### config.mk
export PLATFORM = asap7
export DESIGN_NAME = dm_display_scanner
export DESIGN_NICKNAME = d
export VERILOG_FILES = /design/src/rtl/dm_display_pkg.sv /design/src/rtl/hex_to_7seg.sv /design/src/rtl/dm_display_scanner.sv
export SDC_FILE = /design/constraint.sdc
export NUM_CORES = 1
export LEC_CHECK = 0
export BUFFER_PORTS_ARGS = -buffer_cell BUFx4_ASAP7_75t_R
export CELL_PAD_IN_SITES_DETAIL_PLACEMENT = 1
export CELL_PAD_IN_SITES_GLOBAL_PLACEMENT = 1
export CORE_ASPECT_RATIO = 1.4
export CORE_MARGIN = 2
export CORE_UTILIZATION = 48
export CORNER = TC
export CTS_BUF_LIST = BUFx8_ASAP7_75t_R
export CTS_CLUSTER_SIZE = 24
export DETAILED_ROUTE_END_ITERATION = 16
export MAX_ROUTING_LAYER = M5
export PLACE_DENSITY = 0.9
export SLEW_MARGIN = 20
export SYNTH_ARGS = -nofsm -noshare
export SYNTH_HDL_FRONTEND = slang
export SYNTH_HIERARCHICAL = 1
export SYNTH_MINIMUM_KEEP_SIZE = 0
export SYNTH_SLANG_ARGS = --single-unit
### constraint.sdc
# times in ps, capacitances in fF
create_clock -name clk -period 435 [get_ports clk]
set_clock_uncertainty 15 [all_clocks]
set_input_delay 43.5 -clock clk [delete_from_list [all_inputs] [get_ports clk]]
set_output_delay 43.5 -clock clk [all_outputs]
set_load 2 [all_outputs]
### src/rtl/dm_display_pkg.sv
// Shared types and constants for the data-memory display scanner.
// Holds the digit-slot enum and the active-low hex segment table.
package dm_display_pkg;

  typedef enum logic [1:0] {
    DIG0 = 2'd0,
    DIG1 = 2'd1,
    DIG2 = 2'd2,
    DIG3 = 2'd3
  } digit_sel_e;

  localparam logic [6:0] SEG_BLANK = 7'b1111111;

  // Segment order gfedcba, active-low.
  localparam logic [6:0] HEX_SEG [16] = '{
    7'b1000000, 7'b1111001, 7'b0100100, 7'b0110000,
    7'b0011001, 7'b0010010, 7'b0000010, 7'b1111000,
    7'b0000000, 7'b0010000, 7'b0001000, 7'b0000011,
    7'b1000110, 7'b0100001, 7'b0000110, 7'b0001110
  };

endpackage

### src/rtl/hex_to_7seg.sv
// Combinational hex nibble to active-low seven-segment encoder.
module hex_to_7seg
  import dm_display_pkg::*;
(
  input  logic [3:0] hex,
  output logic [6:0] seg
);

  assign seg = HEX_SEG[hex];

endmodule

### src/rtl/dm_display_scanner.sv
// Steps a data-memory debug pointer (auto dwell or manual pulses) and multiplexes
// either the pointed byte or the current instruction onto a 4-digit display.
module dm_display_scanner
  import dm_display_pkg::*;
#(
  parameter int unsigned DWELL_CYCLES   = 50_000_000,
  parameter int unsigned REFRESH_CYCLES = 100_000
) (
  input  logic        clk,
  input  logic        reset,
  input  logic        mode,
  input  logic        auto_en,
  input  logic        step_up,
  input  logic        step_down,
  input  logic [7:0]  data_on_dm,
  input  logic [15:0] curr_inst,
  output logic [3:0]  addr_on_dm,
  output logic [6:0]  seg,
  output logic [3:0]  an,
  output logic        dp
);

  localparam int unsigned DwellW   = (DWELL_CYCLES > 1) ? $clog2(DWELL_CYCLES) : 1;
  localparam int unsigned RefreshW = (REFRESH_CYCLES > 1) ? $clog2(REFRESH_CYCLES) : 1;
  localparam logic [DwellW-1:0]   DwellLast   = DwellW'(DWELL_CYCLES - 1);
  localparam logic [RefreshW-1:0] RefreshLast = RefreshW'(REFRESH_CYCLES - 1);

  logic [3:0]          ptr_q, ptr_d;
  logic [DwellW-1:0]   dwell_q, dwell_d;
  logic [RefreshW-1:0] refresh_q, refresh_d;
  digit_sel_e          slot_q, slot_d;
  logic [7:0]          capture_q;
  logic [6:0]          seg_q, seg_d;
  logic [3:0]          an_q, an_d;
  logic                dp_q, dp_d;
  logic [3:0]          hex_nib;
  logic [6:0]          hex_seg;
  logic                blank;

  // Pointer and dwell; manual pulses take priority over the auto step.
  always_comb begin
    ptr_d   = ptr_q;
    dwell_d = dwell_q;
    if (step_up || step_down) begin
      dwell_d = '0;
      if (step_up && !step_down) begin
        ptr_d = ptr_q + 4'd1;
      end else if (step_down && !step_up) begin
        ptr_d = ptr_q - 4'd1;
      end
    end else if (auto_en) begin
      if (dwell_q == DwellLast) begin
        dwell_d = '0;
        ptr_d   = ptr_q + 4'd1;
      end else begin
        dwell_d = dwell_q + DwellW'(1);
      end
    end else begin
      dwell_d = '0;
    end
  end

  // Digit-slot state machine, advanced by the refresh counter.
  always_comb begin
    refresh_d = refresh_q + RefreshW'(1);
    slot_d    = slot_q;
    if (refresh_q == RefreshLast) begin
      refresh_d = '0;
      unique case (slot_q)
        DIG0:    slot_d = DIG1;
        DIG1:    slot_d = DIG2;
        DIG2:    slot_d = DIG3;
        DIG3:    slot_d = DIG0;
        default: slot_d = DIG0;
      endcase
    end
  end

  // Content and anode decode for the current slot.
  always_comb begin
    hex_nib = 4'h0;
    blank   = 1'b0;
    an_d    = 4'b1111;
    dp_d    = 1'b1;
    unique case (slot_q)
      DIG0: begin
        hex_nib = mode ? curr_inst[3:0] : capture_q[3:0];
        an_d    = 4'b1110;
        dp_d    = ~mode;
      end
      DIG1: begin
        hex_nib = mode ? curr_inst[7:4] : capture_q[7:4];
        an_d    = 4'b1101;
      end
      DIG2: begin
        hex_nib = curr_inst[11:8];
        blank   = ~mode;
        an_d    = mode ? 4'b1011 : 4'b1111;
      end
      DIG3: begin
        hex_nib = mode ? curr_inst[15:12] : ptr_q;
        an_d    = 4'b0111;
      end
      default: ;
    endcase
    seg_d = blank ? SEG_BLANK : hex_seg;
  end

  hex_to_7seg u_hex_to_7seg (
    .hex (hex_nib),
    .seg (hex_seg)
  );

  always_ff @(posedge clk) begin
    if (reset) begin
      ptr_q     <= '0;
      dwell_q   <= '0;
      refresh_q <= '0;
      slot_q    <= DIG0;
      capture_q <= '0;
      seg_q     <= SEG_BLANK;
      an_q      <= 4'b1111;
      dp_q      <= 1'b1;
    end else begin
      ptr_q     <= ptr_d;
      dwell_q   <= dwell_d;
      refresh_q <= refresh_d;
      slot_q    <= slot_d;
      capture_q <= data_on_dm;
      seg_q     <= seg_d;
      an_q      <= an_d;
      dp_q      <= dp_d;
    end
  end

  assign addr_on_dm = ptr_q;
  assign seg        = seg_q;
  assign an         = an_q;
  assign dp         = dp_q;

endmodule

### asap7_excerpts/config.mk
# Excerpt of asap7/config.mk
# A value set with ?= is a default, which the design's own settings replace.
export DONT_USE_CELLS          = *x1p*_ASAP7* *xp*_ASAP7*
export DONT_USE_CELLS          += SDF* ICG*
export PLACE_DENSITY ?= 0.60
export MIN_ROUTING_LAYER       ?= M2
export MIN_CLK_ROUTING_LAYER   ?= M4
export MAX_ROUTING_LAYER       ?= M7
### asap7_excerpts/tech.lef
# Excerpt of asap7/lef/asap7_tech_1x_201209.lef
LAYER M2
  TYPE ROUTING ;
  DIRECTION HORIZONTAL ;
  WIDTH 0.018 ;
  PITCH 0.045 0.036 ;
END M2
LAYER M3
  TYPE ROUTING ;
  DIRECTION VERTICAL ;
  PITCH 0.036 ;
  WIDTH 0.018 ;
END M3
LAYER M4
  TYPE ROUTING ;
  DIRECTION HORIZONTAL ;
  PITCH 0.048 ;
  WIDTH 0.024 ;
END M4
LAYER M5
  TYPE ROUTING ;
  DIRECTION VERTICAL ;
  PITCH 0.048 ;
  WIDTH 0.024 ;
END M5
LAYER M6
  TYPE ROUTING ;
  DIRECTION HORIZONTAL ;
  PITCH 0.064 ;
  WIDTH 0.032 ;
END M6
LAYER M7
  TYPE ROUTING ;
  DIRECTION VERTICAL ;
  PITCH 0.064 ;
  WIDTH 0.032 ;
  TYPE ROUTING ;
  DIRECTION VERTICAL ;
END M7
# Excerpt of asap7/lef/asap7sc7p5t_28_R_1x_220121a.lef
SITE asap7sc7p5t
  CLASS CORE ;
  SIZE 0.054 BY 0.270 ;
END asap7sc7p5t
### asap7_excerpts/setRC.tcl
# Excerpt of asap7/setRC.tcl
# kohm/um and fF/um, for estimates until the routed wires are extracted.
set_layer_rc -layer M2 -resistance 4.62311E-02 -capacitance 1.84542E-01
set_layer_rc -layer M3 -resistance 3.63251E-02 -capacitance 1.53955E-01
set_layer_rc -layer M4 -resistance 2.03083E-02 -capacitance 1.89434E-01
set_layer_rc -layer M5 -resistance 1.93005E-02 -capacitance 1.71593E-01
set_layer_rc -layer M6 -resistance 1.18619E-02 -capacitance 1.76146E-01
set_layer_rc -layer M7 -resistance 1.25311E-02 -capacitance 1.47030E-01
set_wire_rc -signal -resistance 3.23151E-02 -capacitance 1.73323E-01
set_wire_rc -clock -resistance 5.13971E-02 -capacitance 1.44549E-01
### asap7_excerpts/cells.lib
/* An excerpt, not the whole library; the values are those that the flow read. It holds, for a
   selection of cell families, the type with the most instances after synthesis of run 1. It also
   covers part of the worst setup path after synthesis of run 1. Delay tables are given for some
   arcs of that path, cut to the rows and columns near its slews and loads. Where several tables fit
   an arc's edges, the slowest sets its delay; tables that set no delay on this path are left out.
   All files have the units and conditions of the first. Everything else is left out. */
/* asap7/lib/NLDM/asap7sc7p5t_AO_RVT_TT_nldm_211120.lib.gz */
library (asap7sc7p5t_AO_RVT_TT_nldm_211120) {
  delay_model : table_lookup;
  capacitive_load_unit (1,ff);
  leakage_power_unit : "1pW";
  time_unit : "1ps";
  voltage_unit : "1V";
  nom_temperature : 25;
  nom_voltage : 0.7;
  operating_conditions (PVT_0P7V_25C) {
    process : 1;
    temperature : 25;
    voltage : 0.7;
  }
  lu_table_template (delay_template_7x7_x1) {
    variable_1 : input_net_transition;
    variable_2 : total_output_net_capacitance;
  }
  cell (AO21x2_ASAP7_75t_R) {
    area : 0.10206;
    pin (Y) {
      direction : output;
      function : "(A1 * A2) + (B)";
      timing () {
        related_pin : "B";
        timing_sense : positive_unate;
        timing_type : combinational;
        when : "(!A1 * A2)";
        cell_fall (delay_template_7x7_x1) {
          index_1 ("5, 10, 20");
          index_2 ("1.44, 2.88, 5.76");
          values ( \
            "25.3696, 28.8538, 34.6081", \
            "26.6295, 30.1124, 35.8648", \
            "29.1894, 32.6963, 38.4512" \
          );
        }
      }
    }
    pin (A1) {
      direction : input;
      capacitance : 0.556339;
      rise_capacitance : 0.556339;
      fall_capacitance : 0.548766;
    }
    pin (A2) {
      direction : input;
      capacitance : 0.5718;
      rise_capacitance : 0.5718;
      fall_capacitance : 0.571398;
    }
    pin (B) {
      direction : input;
      capacitance : 0.572446;
      rise_capacitance : 0.565206;
      fall_capacitance : 0.572446;
    }
  }
}
/* asap7/lib/NLDM/asap7sc7p5t_INVBUF_RVT_TT_nldm_220122.lib.gz */
library (asap7sc7p5t_INVBUF_RVT_TT_nldm_211120) {
  lu_table_template (delay_template_7x7_x1) {
    variable_1 : input_net_transition;
    variable_2 : total_output_net_capacitance;
  }
  cell (BUFx3_ASAP7_75t_R) {
    area : 0.08748;
    pin (Y) {
      direction : output;
      function : "A";
      timing () {
        related_pin : "A";
        timing_sense : positive_unate;
        timing_type : combinational;
        cell_rise (delay_template_7x7_x1) {
          index_1 ("10, 20, 40");
          index_2 ("1.44, 2.88, 5.76, 11.52");
          values ( \
            "17.108, 19.5031, 23.7218, 31.6066", \
            "20.3993, 22.7706, 26.961, 34.7612", \
            "25.6271, 28.069, 32.3295, 40.228" \
          );
        }
      }
    }
    pin (A) {
      direction : input;
      capacitance : 0.62959;
      rise_capacitance : 0.62959;
      fall_capacitance : 0.629566;
    }
  }
  cell (INVx1_ASAP7_75t_R) {
    area : 0.04374;
    leakage_power () {
      value : 51.1588;
    }
    pin (Y) {
      direction : output;
      function : "!A";
      timing () {
        related_pin : "A";
        timing_sense : negative_unate;
        timing_type : combinational;
        cell_fall (delay_template_7x7_x1) {
          index_1 ("10, 20");
          index_2 ("0.72, 1.44, 2.88");
          values ( \
            "7.71302, 10.1596, 14.8368", \
            "10.1061, 13.3743, 18.4017" \
          );
        }
      }
    }
    pin (A) {
      direction : input;
      capacitance : 0.619928;
      rise_capacitance : 0.619928;
      fall_capacitance : 0.619647;
    }
  }
}
/* asap7/lib/NLDM/asap7sc7p5t_OA_RVT_TT_nldm_211120.lib.gz */
library (asap7sc7p5t_OA_RVT_TT_nldm_211120) {
  lu_table_template (delay_template_7x7_x1) {
    variable_1 : input_net_transition;
    variable_2 : total_output_net_capacitance;
  }
  cell (OA211x2_ASAP7_75t_R) {
    area : 0.11664;
    pin (Y) {
      direction : output;
      function : "(A1 * B * C) + (A2 * B * C)";
      timing () {
        related_pin : "C";
        timing_sense : positive_unate;
        timing_type : combinational;
        when : "(A1 * A2 * B)";
        cell_fall (delay_template_7x7_x1) {
          index_1 ("10, 20, 40");
          index_2 ("1.44, 2.88");
          values ( \
            "38.6479, 42.7264", \
            "42.104, 46.1781", \
            "49.774, 53.8421" \
          );
        }
      }
    }
    pin (A1) {
      direction : input;
      capacitance : 0.488092;
      rise_capacitance : 0.483123;
      fall_capacitance : 0.488092;
    }
    pin (A2) {
      direction : input;
      capacitance : 0.516908;
      rise_capacitance : 0.516651;
      fall_capacitance : 0.516908;
    }
    pin (B) {
      direction : input;
      capacitance : 0.393812;
      rise_capacitance : 0.393812;
      fall_capacitance : 0.387549;
    }
    pin (C) {
      direction : input;
      capacitance : 0.404454;
      rise_capacitance : 0.404454;
      fall_capacitance : 0.395856;
    }
  }
}
/* asap7/lib/NLDM/asap7sc7p5t_SEQ_RVT_TT_nldm_220123.lib */
library (asap7sc7p5t_SEQ_RVT_TT_nldm_220123) {
  lu_table_template (delay_template_7x7) {
    variable_1 : input_net_transition;
    variable_2 : total_output_net_capacitance;
  }
  cell (DFFHQNx1_ASAP7_75t_R) {
    area : 0.2916;
    leakage_power () {
      value : 229.737;
    }
    pin (QN) {
      direction : output;
      function : "IQN";
      timing () {
        related_pin : "CLK";
        timing_sense : non_unate;
        timing_type : rising_edge;
        cell_fall (delay_template_7x7) {
          index_1 ("5, 10");
          index_2 ("0.72, 1.44");
          values ( \
            "45.3965, 50.6291", \
            "47.1353, 52.3665" \
          );
        }
      }
    }
    pin (CLK) {
      direction : input;
      capacitance : 0.474736;
      rise_capacitance : 0.474467;
      fall_capacitance : 0.474736;
    }
    pin (D) {
      direction : input;
      capacitance : 0.558822;
      rise_capacitance : 0.558822;
      fall_capacitance : 0.555706;
    }
    ff (IQN,IQNN) {
      clocked_on : "CLK";
      next_state : "!D";
    }
  }
}
/* asap7/lib/NLDM/asap7sc7p5t_SIMPLE_RVT_TT_nldm_211120.lib.gz */
library (asap7sc7p5t_SIMPLE_RVT_TT_nldm_211120) {
  lu_table_template (delay_template_7x7_x1) {
    variable_1 : input_net_transition;
    variable_2 : total_output_net_capacitance;
  }
  cell (AND2x2_ASAP7_75t_R) {
    area : 0.08748;
    leakage_power () {
      value : 149.786;
    }
    pin (Y) {
      direction : output;
      function : "(A * B)";
    }
    pin (A) {
      direction : input;
      capacitance : 0.483326;
      rise_capacitance : 0.483326;
      fall_capacitance : 0.470103;
    }
    pin (B) {
      direction : input;
      capacitance : 0.526322;
      rise_capacitance : 0.526025;
      fall_capacitance : 0.526322;
    }
  }
  cell (AND3x1_ASAP7_75t_R) {
    area : 0.08748;
    pin (Y) {
      direction : output;
      function : "(A * B * C)";
      timing () {
        related_pin : "C";
        timing_sense : positive_unate;
        timing_type : combinational;
        cell_fall (delay_template_7x7_x1) {
          index_1 ("10, 20, 40");
          index_2 ("0.72, 1.44, 2.88");
          values ( \
            "17.0598, 19.7513, 24.6789", \
            "20.4921, 23.1757, 28.1149", \
            "25.9776, 28.7748, 33.8401" \
          );
        }
      }
    }
    pin (A) {
      direction : input;
      capacitance : 0.589755;
      rise_capacitance : 0.589102;
      fall_capacitance : 0.589755;
    }
    pin (B) {
      direction : input;
      capacitance : 0.553015;
      rise_capacitance : 0.553015;
      fall_capacitance : 0.541101;
    }
    pin (C) {
      direction : input;
      capacitance : 0.55229;
      rise_capacitance : 0.55229;
      fall_capacitance : 0.539277;
    }
  }
  cell (NAND2x1_ASAP7_75t_R) {
    area : 0.08748;
    leakage_power () {
      value : 91.2355;
    }
    pin (Y) {
      direction : output;
      function : "(!A) + (!B)";
    }
    pin (A) {
      direction : input;
      capacitance : 0.990183;
      rise_capacitance : 0.990183;
      fall_capacitance : 0.953971;
    }
    pin (B) {
      direction : input;
      capacitance : 0.990331;
      rise_capacitance : 0.988843;
      fall_capacitance : 0.990331;
    }
  }
  cell (OR2x2_ASAP7_75t_R) {
    area : 0.08748;
    pin (Y) {
      direction : output;
      function : "(A) + (B)";
      timing () {
        related_pin : "A";
        timing_sense : positive_unate;
        timing_type : combinational;
        cell_fall (delay_template_7x7_x1) {
          index_1 ("5, 10");
          index_2 ("1.44, 2.88");
          values ( \
            "23.2918, 26.7255", \
            "24.6665, 28.09" \
          );
        }
      }
    }
    pin (A) {
      direction : input;
      capacitance : 0.506717;
      rise_capacitance : 0.495458;
      fall_capacitance : 0.506717;
    }
    pin (B) {
      direction : input;
      capacitance : 0.520764;
      rise_capacitance : 0.520764;
      fall_capacitance : 0.519559;
    }
  }
}
# After elaboration in Yosys (flattened, before gate mapping)
# Memory sizes are Yosys's and may differ from the RTL's. A register that Yosys moved wholly into a read port is not among the register bits.
# Cells that the tools add are included.
word_totals:
  romBits: 112
  reg_bits: 62
  in_bits: 30
  mem_count: 1
  wordCells: 48
mem_list:
  columns: ["memory", "depth", "word_bits", "read_ports", "rd_ports_with_merged_regs", "write_ports", "line", "text"]
  rows:
  - ["(no name shown)", 16, 7, 1, 1, 0, "hex_to_7seg.sv:9", "assign seg = HEX_SEG[hex];"]
classes:
  muxes: 13
  add_sub_neg: 4
  reduce_logical: 13
  n_eq_ne: 6
  n_bitwise: 4
ops:
  columns: ["operator", "n"]
  rows:
  - ["two-way mux 4 bit", 8]
  - ["one-hot mux 4 bit (4 select lines)", 2]
  - ["adder 26 x 1 -> 26 bit, second input constant", 1]
  - ["equality test 26 bit, second input constant", 1]
  - ["adder 17 x 1 -> 17 bit, second input constant", 1]
  - ["equality test 17 bit, second input constant", 1]
  - ["one-hot mux 2 bit (4 select lines)", 1]
  - ["OR reduction 2 bit", 3]
  - ["inverter 4 -> 5 bit", 1]
  - ["adder 4 x 1 -> 4 bit, second input constant", 1]
  - ["equality test 2 bit, second input constant", 2]
  - ["nonzero test 2 bit", 2]
  - ["OR reduction 4 bit", 1]
  - ["subtractor 4 x 1 -> 4 bit, second input constant", 1]
  - ["two-way mux 3 bit", 1]
  - ["inequality test 3 x 1 -> 1 bit, second input constant", 1]
  - ["inverter 1 bit", 3]
  - ["AND reduction 3 bit", 1]
  - ["equality test 2 x 1 -> 1 bit, second input constant", 1]
  - ["logical AND 1 bit", 2]
  - ["logical NOT 1 bit", 2]
  - ["logical NOT 2 bit", 1]
  - ["logical OR 1 bit", 1]
  - ["two-way mux 1 bit", 1]

# Logic depth before layout (Yosys ltp)
# Gate-level depths: netlist of run 1.
logic_depth:
  word_depth: 5
  mapped_depth: 12
  ltp_nobuf: 9

# By module
# Netlist of run 1, hierarchy kept.
modules_own_cells:
  columns: ["mod", "cells_per_inst", "area_per_inst_um2", "instances", "seq_area_each_um2"]
  rows:
  - ["dm_display_scanner", 364, 47.458, 1, 20.120]
  - ["hex_to_7seg", 35, 3.587, 1, 0.000]

# Least setup slack after synthesis of run 1
# OpenSTA, ideal clock, no wires.
synth_timing:
  path_kind: "reg-to-reg"
  from: "register slot_q[1]"
  to: "register seg_q[5] (netlist: seg[5])"
  required_time_ps: 414.3
  path_stages_with_launch: 12
  arrival_time_ps: 314.8
  path_buffers: 3
  setup_time_ps: 5.7
  slack_ps: 99.4
  path_cell_list: "DFFHQNx1 BUFx2 BUFx2 OA211x2 OR3x1 OAI21x1 BUFx3 INVx1 AND2x2 AND3x1 AO21x2 OR2x2"
synth_between:
  elab_chain_len: 3
synth_lines:
  columns: ["item", "line", "text"]
  rows:
  - ["start, declared", "dm_display_scanner.sv:31", "digit_sel_e slot_q, slot_d;"]
  - ["start signal, assigned", "dm_display_scanner.sv:128", "slot_q <= slot_d;"]
  - ["equality test 2 bit (tied with other cells)", "dm_display_scanner.sv:85", "unique case (slot_q)"]
  - ["one-hot mux 4 bit (4 select lines) (*)", "dm_display_scanner.sv:85", null]
  - ["via hex_nib[1]", "dm_display_scanner.sv:36", "logic [3:0] hex_nib;"]
  - ["inverter 4 -> 5 bit (implied by the code) (*)", "hex_to_7seg.sv:9", null]
  - ["end, declared", "dm_display_scanner.sv:33", "logic [6:0] seg_q, seg_d;"]
# The timed path passes the listed nets; every way through them passes the cells marked *.
# A chain may end at the register's enable or synchronous reset.

# Final worst setup path of run 1
layout_timing:
  from: "register slot_q[1]"
  to: "register seg_q[0] (netlist: seg[0])"
# Same word-level chain as after synthesis.

# Use of the excerpt's cells after synthesis of run 1
synth_cell_usage:
  columns: ["cell_type", "n", "area_um2"]
  rows:
  - ["DFFHQNx1", 69, 20.120]
  - ["NAND2x1", 35, 3.062]
  - ["INVx1", 34, 1.487]
  - ["AND2x2", 32, 2.799]
  - ["AND3x1", 32, 2.799]
  - ["OR2x2", 22, 1.925]
  - ["OA211x2", 6, 0.700]
  - ["BUFx3", 4, 0.350]
  - ["AO21x2", 2, 0.204]
  - ["types not in the excerpt (31)", 163, 17.598]
  - ["all cells", 399, 51.045]

# Worst setup path after synthesis of run 1, arc by arc
# OpenSTA, ideal clock, no wires.
synth_path_start:
  path_kind: "reg-to-reg"
  launch_clk_at_ps: 0.0
synth_path_arcs:
  columns: ["cell_type", "pins", "edges", "input_transition_ps", "output_load_fF", "arc_delay_ps"]
  rows:
  - ["DFFHQNx1", "CLK -> QN", "rise -> fall", 0.0, 0.53, 42.3]
  - ["BUFx2", "A -> Y", "fall -> fall", 17.1, 5.19, 30.0]
  - ["BUFx2", "A -> Y", "fall -> fall", 21.9, 6.31, 33.6]
  - ["OA211x2", "C -> Y", "fall -> fall", 25.6, 0.55, 41.7]
  - ["OR3x1", "C -> Y", "fall -> fall", 12.5, 1.25, 32.3]
  - ["OAI21x1", "B -> Y", "fall -> rise", 16.2, 0.63, 8.9]
  - ["BUFx3", "A -> Y", "rise -> rise", 18.8, 5.30, 25.9]
  - ["INVx1", "A -> Y", "rise -> fall", 19.8, 1.60, 13.9]
  - ["AND2x2", "A -> Y", "fall -> fall", 15.4, 1.53, 23.9]
  - ["AND3x1", "C -> Y", "fall -> fall", 10.3, 0.57, 16.6]
  - ["AO21x2", "B -> Y", "fall -> fall", 7.4, 0.51, 23.7]
  - ["OR2x2", "A -> Y", "fall -> fall", 8.3, 0.56, 22.1]
synth_capture:
  arrival_time_ps: 314.9
  required_time_ps: 414.3
  slack_ps: 99.4

==> results of run 1 <==
## routing by layer
| layer | part of all wire | vias up | track usage |
|---|---|---|---|
| M3 | 0.51 | 134 | 0.122 |
| M6 | 0 | 0 | - |
| M5 | 0.051 | 0 | 0.0276 |
| M2 | 0.38 | 1920 | 0.116 |
| M4 | 0.062 | 33 | 0.0164 |
| M1 | - | 1456 | - |
| M7 | 0 | - | - |
## cell families (layout without fill, tap and decap cells)
logic type / Yosys count / after routing / share of synthesized area
fa+ha+maj: 1 / 1 / 0.00286
xor+xnor: 12 / 12 / 0.0380
buf+inv: 57 / 109 / 0.0683
flops: 69 / 69 / 0.394
simple gates: 211 / 211 / 0.385
compound gates: 49 / 49 / 0.112
## report_power, final
group / switching (mW) / internal, mW
combinational: 0.0244 / 0.0316
clock: 0.0734 / 0.0832
sequential: 0.00447 / 0.195
## layout make-up
class	instances	share of cell area
Clock buffer	10	0.0294
Sequential cell	69	0.338
Inverter	37	0.0292
Timing Repair Buffer	56	0.0916
Clock inverter	6	0.00759
Multi-Input combinational cell	273	0.461
Tap cell	88	0.0431
## sequential cells by signal, summed over array words and instances, names as in the netlist
signal,count
addr_on_dm,4
an,4
capture_q,8
dp,1
dwell_q,26
refresh_q,17
seg,7
slot_q,2
## cells in the final DEF (no fill, tap or decap), types with 7 or more instances in the layout
master and n:
AND2x2 32, AND3x2 9, AO21x1 14, OR4x1 14
NAND2x1 35, BUFx8 10, DFFHQNx1 69, OR2x2 22
OR3x1 25, NOR2x1 17, OR5x1 8, XOR2x2 9
OAI21x1 12, INVx1 34, AND3x1 32, BUFx4 45
BUFx2 7
## stage by stage
| stage | instance area [um^2] | hold slack [ps] |
|---|---|---|
| after floorplan | 51.0 | 34.5 |
| after global placement | 56.8 | 50.2 |
| final | 59.5 | 2.47 |
| after detailed placement | 56.8 | 51.7 |
| after global routing | 59.5 | 0.598 |
| after CTS | 59.0 | 0.712 |
## worst min-delay path by stage
| stage | startpoint | endpoint | slack (ps) |
|---|---|---|---|
| 5_1_grt | data_on_dm[1] | capture_q[1] | 0.6 |
| 4_1_cts | data_on_dm[4] | capture_q[4] | 0.7 |
| 3_3_place_gp | dwell_q[4] | dwell_q[4] | 50 |
| 6_report | data_on_dm[1] | capture_q[1] | 2 |
| 2_1_floorplan | data_on_dm[0] | capture_q[0] | 35 |
| 3_5_place_dp | dwell_q[4] | dwell_q[4] | 52 |
## what timing repair did
item | CTS | global route
endpoints found under the hold margin | 0 | 7
setup buffers | 0 | 0
resized for setup | 0 | 0
hold buffers | 0 | 7
==> qor.csv, run 1 <==
stage,metric,value,unit
run_status,status,finished clean,
route,vias_per_cell,6.57,
logic_synthesis,yosysSeqAreaShare,0.394,
final_layout,final_cells,539,
clock_tree,clkLatencyLatePin,54,ps
route,m4_length,61,um
timing,slew_viol_final,0,
setup_path,r2r_slack,68,ps
logic_synthesis,synth_area_per_cell,0.128,um^2
setup_path,critPathKind,flip-flop to flip-flop,
setup_path,cp-start-kind,flip-flop,
setup_path,max_stage_delay,83,ps
floorplanning,die_h,16.2,um
placed_design,hpwl,755,um
setup_path,cp_max_fo,10,
logic_synthesis,yosysMostFrequentCell,DFFHQNx1,
logic_synthesis,synth-async-reset-ratio,0,
power,p_per_area,6920,nW/um^2
placed_design,pre_cts_slack,73.9,ps
logic_synthesis,synth_nets,429,
job,drv_cap,0,
clock_tree,h-tree-depth,3,
setup_path,path_cells,"OR3x1, OA211x2, AOI21x1, AO221x1, INVx4, AND2x2, AO32x1, AO21x2, OR2x2",
clock_tree,cts_tree,built,
route,drc,0,
global_route,gr-total-overflow,0,
timing,finalSetupViolCount,0,
global_route,grt_max_degree,27,
global_route,grt.total_usage,0.0756,
min_path,holdPathStages,2,
setup_path,critPathBufInv,1,
timing,slew_headroom,0.685,
timing,max_freq,2.72,GHz
setup_path,cp-end-kind,flip-flop,
clock_tree,clock_sinks,69,
clock_tree,clk_path_buf_depth,2,
logic_synthesis,ys_types,40,
setup_path,rr_endpoint,seg[0],
timing,post-route-min-period,367,ps
route,drt-total-wl,986,um
setup_path,reg2reg_from,slot_q[1],
final_layout,finalNetCount,476,
placed_design,placed_cells,516,
floorplanning,initial_core_util,0.497,
final_layout,area_growth,16.6,%
timing,setup_tns,0,ps
timing,grt_setup_unrepaired,false,
logic_synthesis,ys.warnings.count,33,
power,ir_worst_vdd,2.41,mV
clock_tree,numCtsBuffers,9,
logic_synthesis,netlist_top_cells_count,"69 x DFFHQNx1, 35 x NAND2x1, 34 x INVx1, 32 x AND2x2, 32 x AND3x1",
logic_synthesis,yosys.area.top_type_share,0.394,
logic_synthesis,yosys.area.top_type,DFFHQNx1,
route,routedWlPerCell,1.83,um
power,power.total,0.412,mW
final_layout,diodes,0,
placed_design,portBuffers,45,
setup_path,crit_required,469,ps
timing,setup_slack,68.0,ps
floorplanning,die_x,12.7,um
setup_path,rr_worst_depth,9,
logic_synthesis,synth-seq-cells,69,
floorplanning,io_pins,46,
timing,worst-slew-pin-transition,101,ps
clock_tree,clk_pin_slew,16,ps
floorplanning,std_cell_rows,44,
route,wl_m2,374,um
logic_synthesis,syn_inst,399,
power,leakage,53.5,nW
setup_path,cp-endpoint,seg[0],
route,dr_wl_m3,500,um
final_layout,fill_cells,740,
setup_path,critPathSlowestCell,DFFHQNx1,
final_layout,seq_area,20.1,um^2
floorplanning,design.die.area,206,um^2
global_route,grt_pass1_vias,3579,
logic_synthesis,synth_ff_type,DFFHQNx1,
floorplanning,core,103,um^2
setup_path,cp_num_cells,9,
route,first_iter_violations,73,
final_layout,multi_input_area,27.4,um^2
logic_synthesis,synth_area_leaders,"DFFHQNx1 39%, NAND2x1 6.0%, AND2x2 5.5%",
route,dr.pass1.iters,4,
logic_synthesis,synth_area,51.0,um^2
global_route,grt_pass1_wl,1610,um
timing,post-route-period-util,0.844,
route,postRouteAntennaNets,0,
setup_path,arrival,401,ps
min_path,hp-class,primary input to flip-flop,
clock_tree,cts-root-buf,BUFx8,
timing,hold_violations,0,
setup_path,cpLargestDelayFamily,compound AO/OA/AOI/OAI gates,
route,vias,3543,
final_layout,drive_gt1_frac,0.373,
final_layout,post-route-util,0.580,
setup_path,worstSetupStartpoint,slot_q[1],
placed_design,routabilityCongestion,0.620,
(Power assumes the default switching activity.)
==> run 2, diff against run 1 <==
==> constraint.sdc (replaced) <==
# times in ps, capacitances in fF
create_clock -name clk -period 360 [get_ports clk]
set_clock_uncertainty 15 [all_clocks]
set_input_delay 36 -clock clk [delete_from_list [all_inputs] [get_ports clk]]
set_output_delay 36 -clock clk [all_outputs]
set_load 2 [all_outputs]
==> qor.csv, run 2 (synthesis results as in run 1) <==
stage,metric,value,unit,change
run_status,status,finished clean,,unchanged
floorplanning,io_pins,46,,unchanged
setup_path,critPathBufInv,1,,unchanged
final_layout,largest_reg_flops,26,,unchanged
power,p_per_area,8110,nW/um^2,was 6920 nW/um^2
setup_path,critPathKind,flip-flop to flip-flop,,unchanged
global_route,gr-total-overflow,0,,unchanged
timing,grt_setup_unrepaired,false,,unchanged
final_layout,diodes,0,,unchanged
final_layout,drive_gt1_frac,0.387,,was 0.373
timing,post-route-period-util,0.978,,was 0.844
route,drc,0,,unchanged
clock_tree,numCtsBuffers,9,,unchanged
route,first_iter_violations,74,,was 73
job,drv_cap,0,,unchanged
clock_tree,h-tree-depth,3,,unchanged
timing,finalSetupViolCount,0,,unchanged
floorplanning,core,103,um^2,unchanged
global_route,grt.total_usage,0.0753,,was 0.0756
setup_path,max_stage_delay,65,ps,was 83 ps
placed_design,routabilityCongestion,0.592,,was 0.620
timing,max_freq,2.84,GHz,was 2.72 GHz
clock_tree,clkLatencyLatePin,54,ps,about the same
final_layout,area_growth,18.8,%,was 16.6%
clock_tree,clk_pin_slew,15,ps,was 16 ps
floorplanning,std_cell_rows,44,,unchanged
placed_design,post_dp_cell_area,57.5,um^2,was 56.8 um^2
clock_tree,cts-root-buf,BUFx8,,unchanged
setup_path,critPathSlowestCell,DFFHQNx1,,unchanged
global_route,grt_pass1_wl,1580,um,was 1610 um
power,power.total,0.492,mW,was 0.412 mW
clock_tree,cts_tree,built,,unchanged
setup_path,cp-end-kind,flip-flop,,unchanged
setup_path,path_cells,"BUFx6f, AND2x2, AO221x1, AO222x2, AND2x2, AO32x1, AO21x2, OR2x2",,"was OR3x1, OA211x2, AOI21x1, AO221x1, INVx4, AND2x2, AO32x1, AO21x2, OR2x2"
clock_tree,clk_path_buf_depth,2,,unchanged
route,vias_per_cell,6.50,,was 6.57
timing,slew_headroom,0.667,,was 0.685
placed_design,hpwl,743,um,was 755 um
floorplanning,die_h,16.2,um,unchanged
floorplanning,initial_core_util,0.497,,unchanged
global_route,grt_max_degree,27,,unchanged
route,vias,3574,,was 3543
timing,hold_violations,0,,unchanged
final_layout,final_common_cell,DFFHQNx1,,unchanged
min_path,hp-class,primary input to flip-flop,,unchanged
final_layout,top_register,dwell_q,,unchanged
power,ir_worst_vdd,2.06,mV,was 2.41 mV
final_layout,final_cell_mix,"69 x DFFHQNx1, 45 x BUFx4, 35 x INVx1, 35 x NAND2x1",,"was 69 x DFFHQNx1, 45 x BUFx4, 35 x NAND2x1, 34 x INVx1"
placed_design,portBuffers,45,,unchanged
floorplanning,design.die.area,206,um^2,unchanged
setup_path,cp_max_fo,10,,unchanged
route,drt-total-wl,971,um,was 986 um
route,postRouteAntennaNets,0,,unchanged
route,routedWlPerCell,1.77,um,was 1.83 um
setup_path,arrival,386,ps,was 401 ps
final_layout,final_cells,550,,was 539
floorplanning,die_x,12.7,um,unchanged
timing,post-route-min-period,352,ps,was 367 ps
global_route,grt_pass1_vias,3514,,was 3579
route,dr.pass1.iters,3,,was 4
timing,worst-slew-pin-transition,107,ps,was 101 ps
placed_design,placed_cells,523,,was 516
setup_path,critPathMostFrequentCell,AND2x2,,
setup_path,cp-start-kind,flip-flop,,unchanged
timing,slew_viol_final,0,,unchanged
final_layout,stdcell_area,60.6,um^2,was 59.5 um^2
final_layout,fill_cells,728,,was 740
setup_path,cpLargestDelayFamily,compound AO/OA/AOI/OAI gates,,unchanged
power,leakage,55.9,nW,was 53.5 nW
clock_tree,clock_sinks,69,,unchanged
final_layout,top_regs,"dwell_q x26, refresh_q x17, capture_q x8",,unchanged
final_layout,finalNetCount,488,,was 476
setup_path,crit_required,393,ps,was 469 ps
## run 2: cell types whose count changed in the layout (fill, tap and decap cells not counted)
cell and delta:
BUFx3 +8, BUFx6f +3, AO221x1 -1, AO221x2 +1, BUFx2 +1, INVx1 +1, INVx2 -1, INVx5 -1
## run 2: final cells by class
class	count	area [um^2]	area share
repair buffers	68	6.66	0.110
inverters	37	1.74	0.0286
clock buffers	10	1.75	0.0289
multi-input cells	273	27.5	0.453
clock inverters	5	0.335	0.00553
flip-flops and latches	69	20.1	0.332
well taps	88	2.57	0.0423
## run 2: repair_timing
action                                  in CTS  in global routing
hold buffers                                 8                  0
endpoints found under the setup margin       2                  2
hold endpoints to repair                     8                  0
setup buffers                                0                  4
gates cloned                                 0                  0
pin swaps                                    0                  1
gates resized for setup                      1                  0
## run 2: routing by layer
layer / wire length (um) / global-route usage
M2: 365 / 0.112
M3: 505 / 0.125
M5: 36 / 0.0212
M6: 0 / -
M4: 63 / 0.0214
M7: 0 / -
## run 2: through the flow
stage | utilization | hold slack (ps) | worst slack [ps] | TNS (ps)
after floorplan | - | 27.0 | 24.4 | 0
after global placement | 0.561 | 50.3 | 0.657 | 0
after detailed placement | 0.561 | 50.9 | -6.46 | -7.98
after CTS | 0.587 | 9.95 | 4.66 | 0
after global routing | 0.591 | 8.48 | 1.66 | 0
final | 0.591 | 11.1 | 7.87 | 0
## run 2: tightest hold or removal path: stages
cell and delay [ps]:
BUFx2 15, BUFx4 23, AND2x2 18
## run 2: final timing paths
path	startpoint	endpoint	slack, ps	cells past startpoint
setup / recovery	slot_q[0]	seg[0]	8	8
hold / removal	data_on_dm[4]	capture_q[4]	11	3
setup reg to reg	slot_q[0]	seg[0]	8	8
hold reg to reg	dwell_q[4]	dwell_q[4]	52	2
## run 2: power by group
group          switching (mW)  leakage (nW)  internal [mW]  total, mW
clock network          0.0827          2.72         0.0985      0.181
registers             0.00501          15.3          0.235      0.241
logic                  0.0301          37.9         0.0398     0.0700
total                   0.118          55.9          0.374      0.492
==> run 3, diff against run 2 <==
--- a/config.mk
+++ b/config.mk
@@ -5,18 +5,19 @@
 export SDC_FILE = /design/constraint.sdc
 export NUM_CORES = 1
 export LEC_CHECK = 0
-export BUFFER_PORTS_ARGS = -buffer_cell BUFx4_ASAP7_75t_R
+export CAP_MARGIN = 10
 export CELL_PAD_IN_SITES_DETAIL_PLACEMENT = 1
 export CELL_PAD_IN_SITES_GLOBAL_PLACEMENT = 1
 export CORE_ASPECT_RATIO = 1.4
 export CORE_MARGIN = 2
-export CORE_UTILIZATION = 48
+export CORE_UTILIZATION = 50
 export CORNER = TC
 export CTS_BUF_LIST = BUFx8_ASAP7_75t_R
 export CTS_CLUSTER_SIZE = 24
 export DETAILED_ROUTE_END_ITERATION = 16
+export DONT_BUFFER_PORTS = 1
 export MAX_ROUTING_LAYER = M5
-export PLACE_DENSITY = 0.9
+export PLACE_DENSITY = 0.87
 export SLEW_MARGIN = 20
 export SYNTH_ARGS = -nofsm -noshare
 export SYNTH_HDL_FRONTEND = slang
==> constraint.sdc (replaced) <==
# times in ps, capacitances in fF
create_clock -name clk -period 360 [get_ports clk]
set_clock_uncertainty 15 [all_clocks]
set_input_delay 18 -clock clk [delete_from_list [all_inputs] [get_ports clk]]
set_output_delay 18 -clock clk [all_outputs]
set_load 2 [all_outputs]
==> qor.csv, run 3 (synthesis results as in run 1) <==
stage,metric,value,unit,change
run_status,status,finished clean,,unchanged
setup_path,critPathSlowestCell,DFFHQNx2,,was DFFHQNx1
final_layout,fill_cells,691,,was 728
route,postRouteAntennaNets,0,,unchanged
setup_path,path_cells,"BUFx6f, OR3x1, OA211x2, AOI21x1, AO221x2, INVx4, AND2x2, AO32x1, AO21x2, OR2x2",,"was BUFx6f, AND2x2, AO221x1, AO222x2, AND2x2, AO32x1, AO21x2, OR2x2"
timing,grt_setup_unrepaired,false,,unchanged
route,drt-total-wl,1070,um,was 971 um
job,drv_cap,0,,unchanged
clock_tree,clock_sinks,69,,unchanged
global_route,grt.total_usage,0.0859,,was 0.0753
route,routedWlPerCell,2.02,um,was 1.77 um
route,vias_per_cell,6.73,,was 6.50
timing,slew_headroom,0.674,,was 0.667
floorplanning,design.die.area,200,um^2,was 206 um^2
setup_path,max_stage_delay,74,ps,was 65 ps
floorplanning,die_x,12.5,um,was 12.7 um
power,p_per_area,8740,nW/um^2,was 8110 nW/um^2
final_layout,diodes,0,,unchanged
floorplanning,io_pins,46,,unchanged
timing,post-route-min-period,352,ps,about the same
floorplanning,core,98.4,um^2,was 103 um^2
timing,slew_viol_final,0,,unchanged
final_layout,post-route-util,0.592,,was 0.591
placed_design,placed_cells,476,,was 523
global_route,grt_max_degree,27,,unchanged
timing,post-route-period-util,0.978,,about the same
floorplanning,initial_core_util,0.519,,was 0.497
setup_path,crit_required,393,ps,about the same
placed_design,post_dp_cell_area,52.8,um^2,was 57.5 um^2
route,first_iter_violations,49,,was 74
timing,finalSetupViolCount,0,,unchanged
timing,setup_tns,0,ps,unchanged
timing,hold_violations,0,,unchanged
power,power.total,0.509,mW,was 0.492 mW
final_layout,area_growth,14.1,%,was 18.8%
final_layout,finalNetCount,470,,was 488
setup_path,critPathKind,flip-flop to flip-flop,,unchanged
final_layout,top_register,dwell_q,,unchanged
clock_tree,clk_path_buf_depth,2,,unchanged
timing,worst-slew-pin-transition,104,ps,was 107 ps
final_layout,top_regs,"dwell_q x26, refresh_q x17, capture_q x8",,unchanged
clock_tree,clk_pin_slew,18,ps,was 15 ps
clock_tree,clkLatencyLatePin,55,ps,was 54 ps
placed_design,portBuffers,0,,was 45
setup_path,cp-start-kind,flip-flop,,unchanged
route,drc,0,,unchanged
final_layout,final_cells,531,,was 550
final_layout,final_cell_mix,"68 x DFFHQNx1, 37 x BUFx2, 35 x NAND2x1, 34 x INVx1",,"was 69 x DFFHQNx1, 45 x BUFx4, 35 x INVx1, 35 x NAND2x1"
setup_path,cp_max_fo,10,,unchanged
placed_design,hpwl,735,um,was 743 um
setup_path,arrival,385,ps,was 386 ps
timing,fin_hold_ws,1.92,ps,was 11.1 ps
global_route,gr-total-overflow,0,,unchanged
min_path,hp-class,primary input to flip-flop,,unchanged
route,vias,3575,,was 3574
final_layout,multi_input_area,27.5,um^2,unchanged
floorplanning,die_h,16.0,um,was 16.2 um
clock_tree,h-tree-depth,3,,unchanged
final_layout,drive_gt1_frac,0.369,,was 0.387
power,ir_worst_vdd,3.46,mV,was 2.06 mV
clock_tree,cts-root-buf,BUFx8,,unchanged
clock_tree,numCtsBuffers,9,,unchanged
final_layout,largest_reg_flops,26,,unchanged
placed_design,routabilityCongestion,0.597,,was 0.592
route,dr.pass1.iters,4,,was 3
final_layout,stdcell_area,58.3,um^2,was 60.6 um^2
final_layout,seq_area,20.1,um^2,about the same
clock_tree,cts_tree,built,,unchanged
placed_design,pre_cts_slack,0.0900,ps,was -6.46 ps
global_route,grt_pass1_wl,1690,um,was 1580 um
global_route,grt_pass1_vias,3583,,was 3514
final_layout,final_common_cell,DFFHQNx1,,unchanged
timing,setup_slack,7.99,ps,was 7.87 ps
floorplanning,std_cell_rows,43,,was 44
timing,max_freq,2.84,GHz,about the same
setup_path,cp-end-kind,flip-flop,,unchanged
power,leakage,52.2,nW,was 55.9 nW
==> run 3: changes by cell type in the layout (fill, tap and decap cells not counted), sizes merged <==
cell  delta
BUF     -15
INV      -2
==> run 3: routing by layer <==
metal  GRT usage  wire length (um)  part of all wire  vias up
M7             -                 0                 0        -
M6             -                 0                 0        0
M5        0.0281                41             0.038        0
M4        0.0198                82             0.077       35
M3         0.146               580              0.54      141
M2         0.124               367              0.34     1955
M1             -                 -                 -     1444
==> run 3: final timing paths <==
path	startpoint	end	slack (ps)	cells past startpoint
setup / recovery	slot_q[1]	seg[0]	8	10
hold / removal	data_on_dm[3]	capture_q[3]	2	4
setup reg to reg	slot_q[1]	seg[0]	8	10
hold reg to reg	refresh_q[4]	refresh_q[4]	52	2
==> run 3: layout make-up <==
class                   count  area share
flip-flops and latches     69       0.346
multi-input cells         273       0.471
clock inverters             3     0.00350
repair buffers             50      0.0678
well taps                  86      0.0430
clock buffers              13      0.0390
inverters                  37      0.0298
==> run 3: critical path, delay by kind of cell, from the launching register on <==
family / cells / cell delay (ps)
buffers and inverters: 2 / 40
DFF: 1 / 74
and+or+nand+nor: 3 / 72
AOI/OAI and AO/OA: 5 / 144
==> run 3: timing repair <==
action | in CTS | in global routing
hold buffers | 35 | 2
endpoints found under the hold margin | 45 | 2
pin swaps | 0 | 1
setup endpoints to repair | 3 | 1
resized for setup | 2 | 0
setup buffers | 0 | 2
==> run 3: power by group <==
| part | switching (mW) | internal, mW | total (mW) |
|---|---|---|---|
| Combinational | 0.0295 | 0.0312 | 0.0607 |
| Clock | 0.0842 | 0.124 | 0.209 |
| Sequential | 0.00446 | 0.235 | 0.240 |
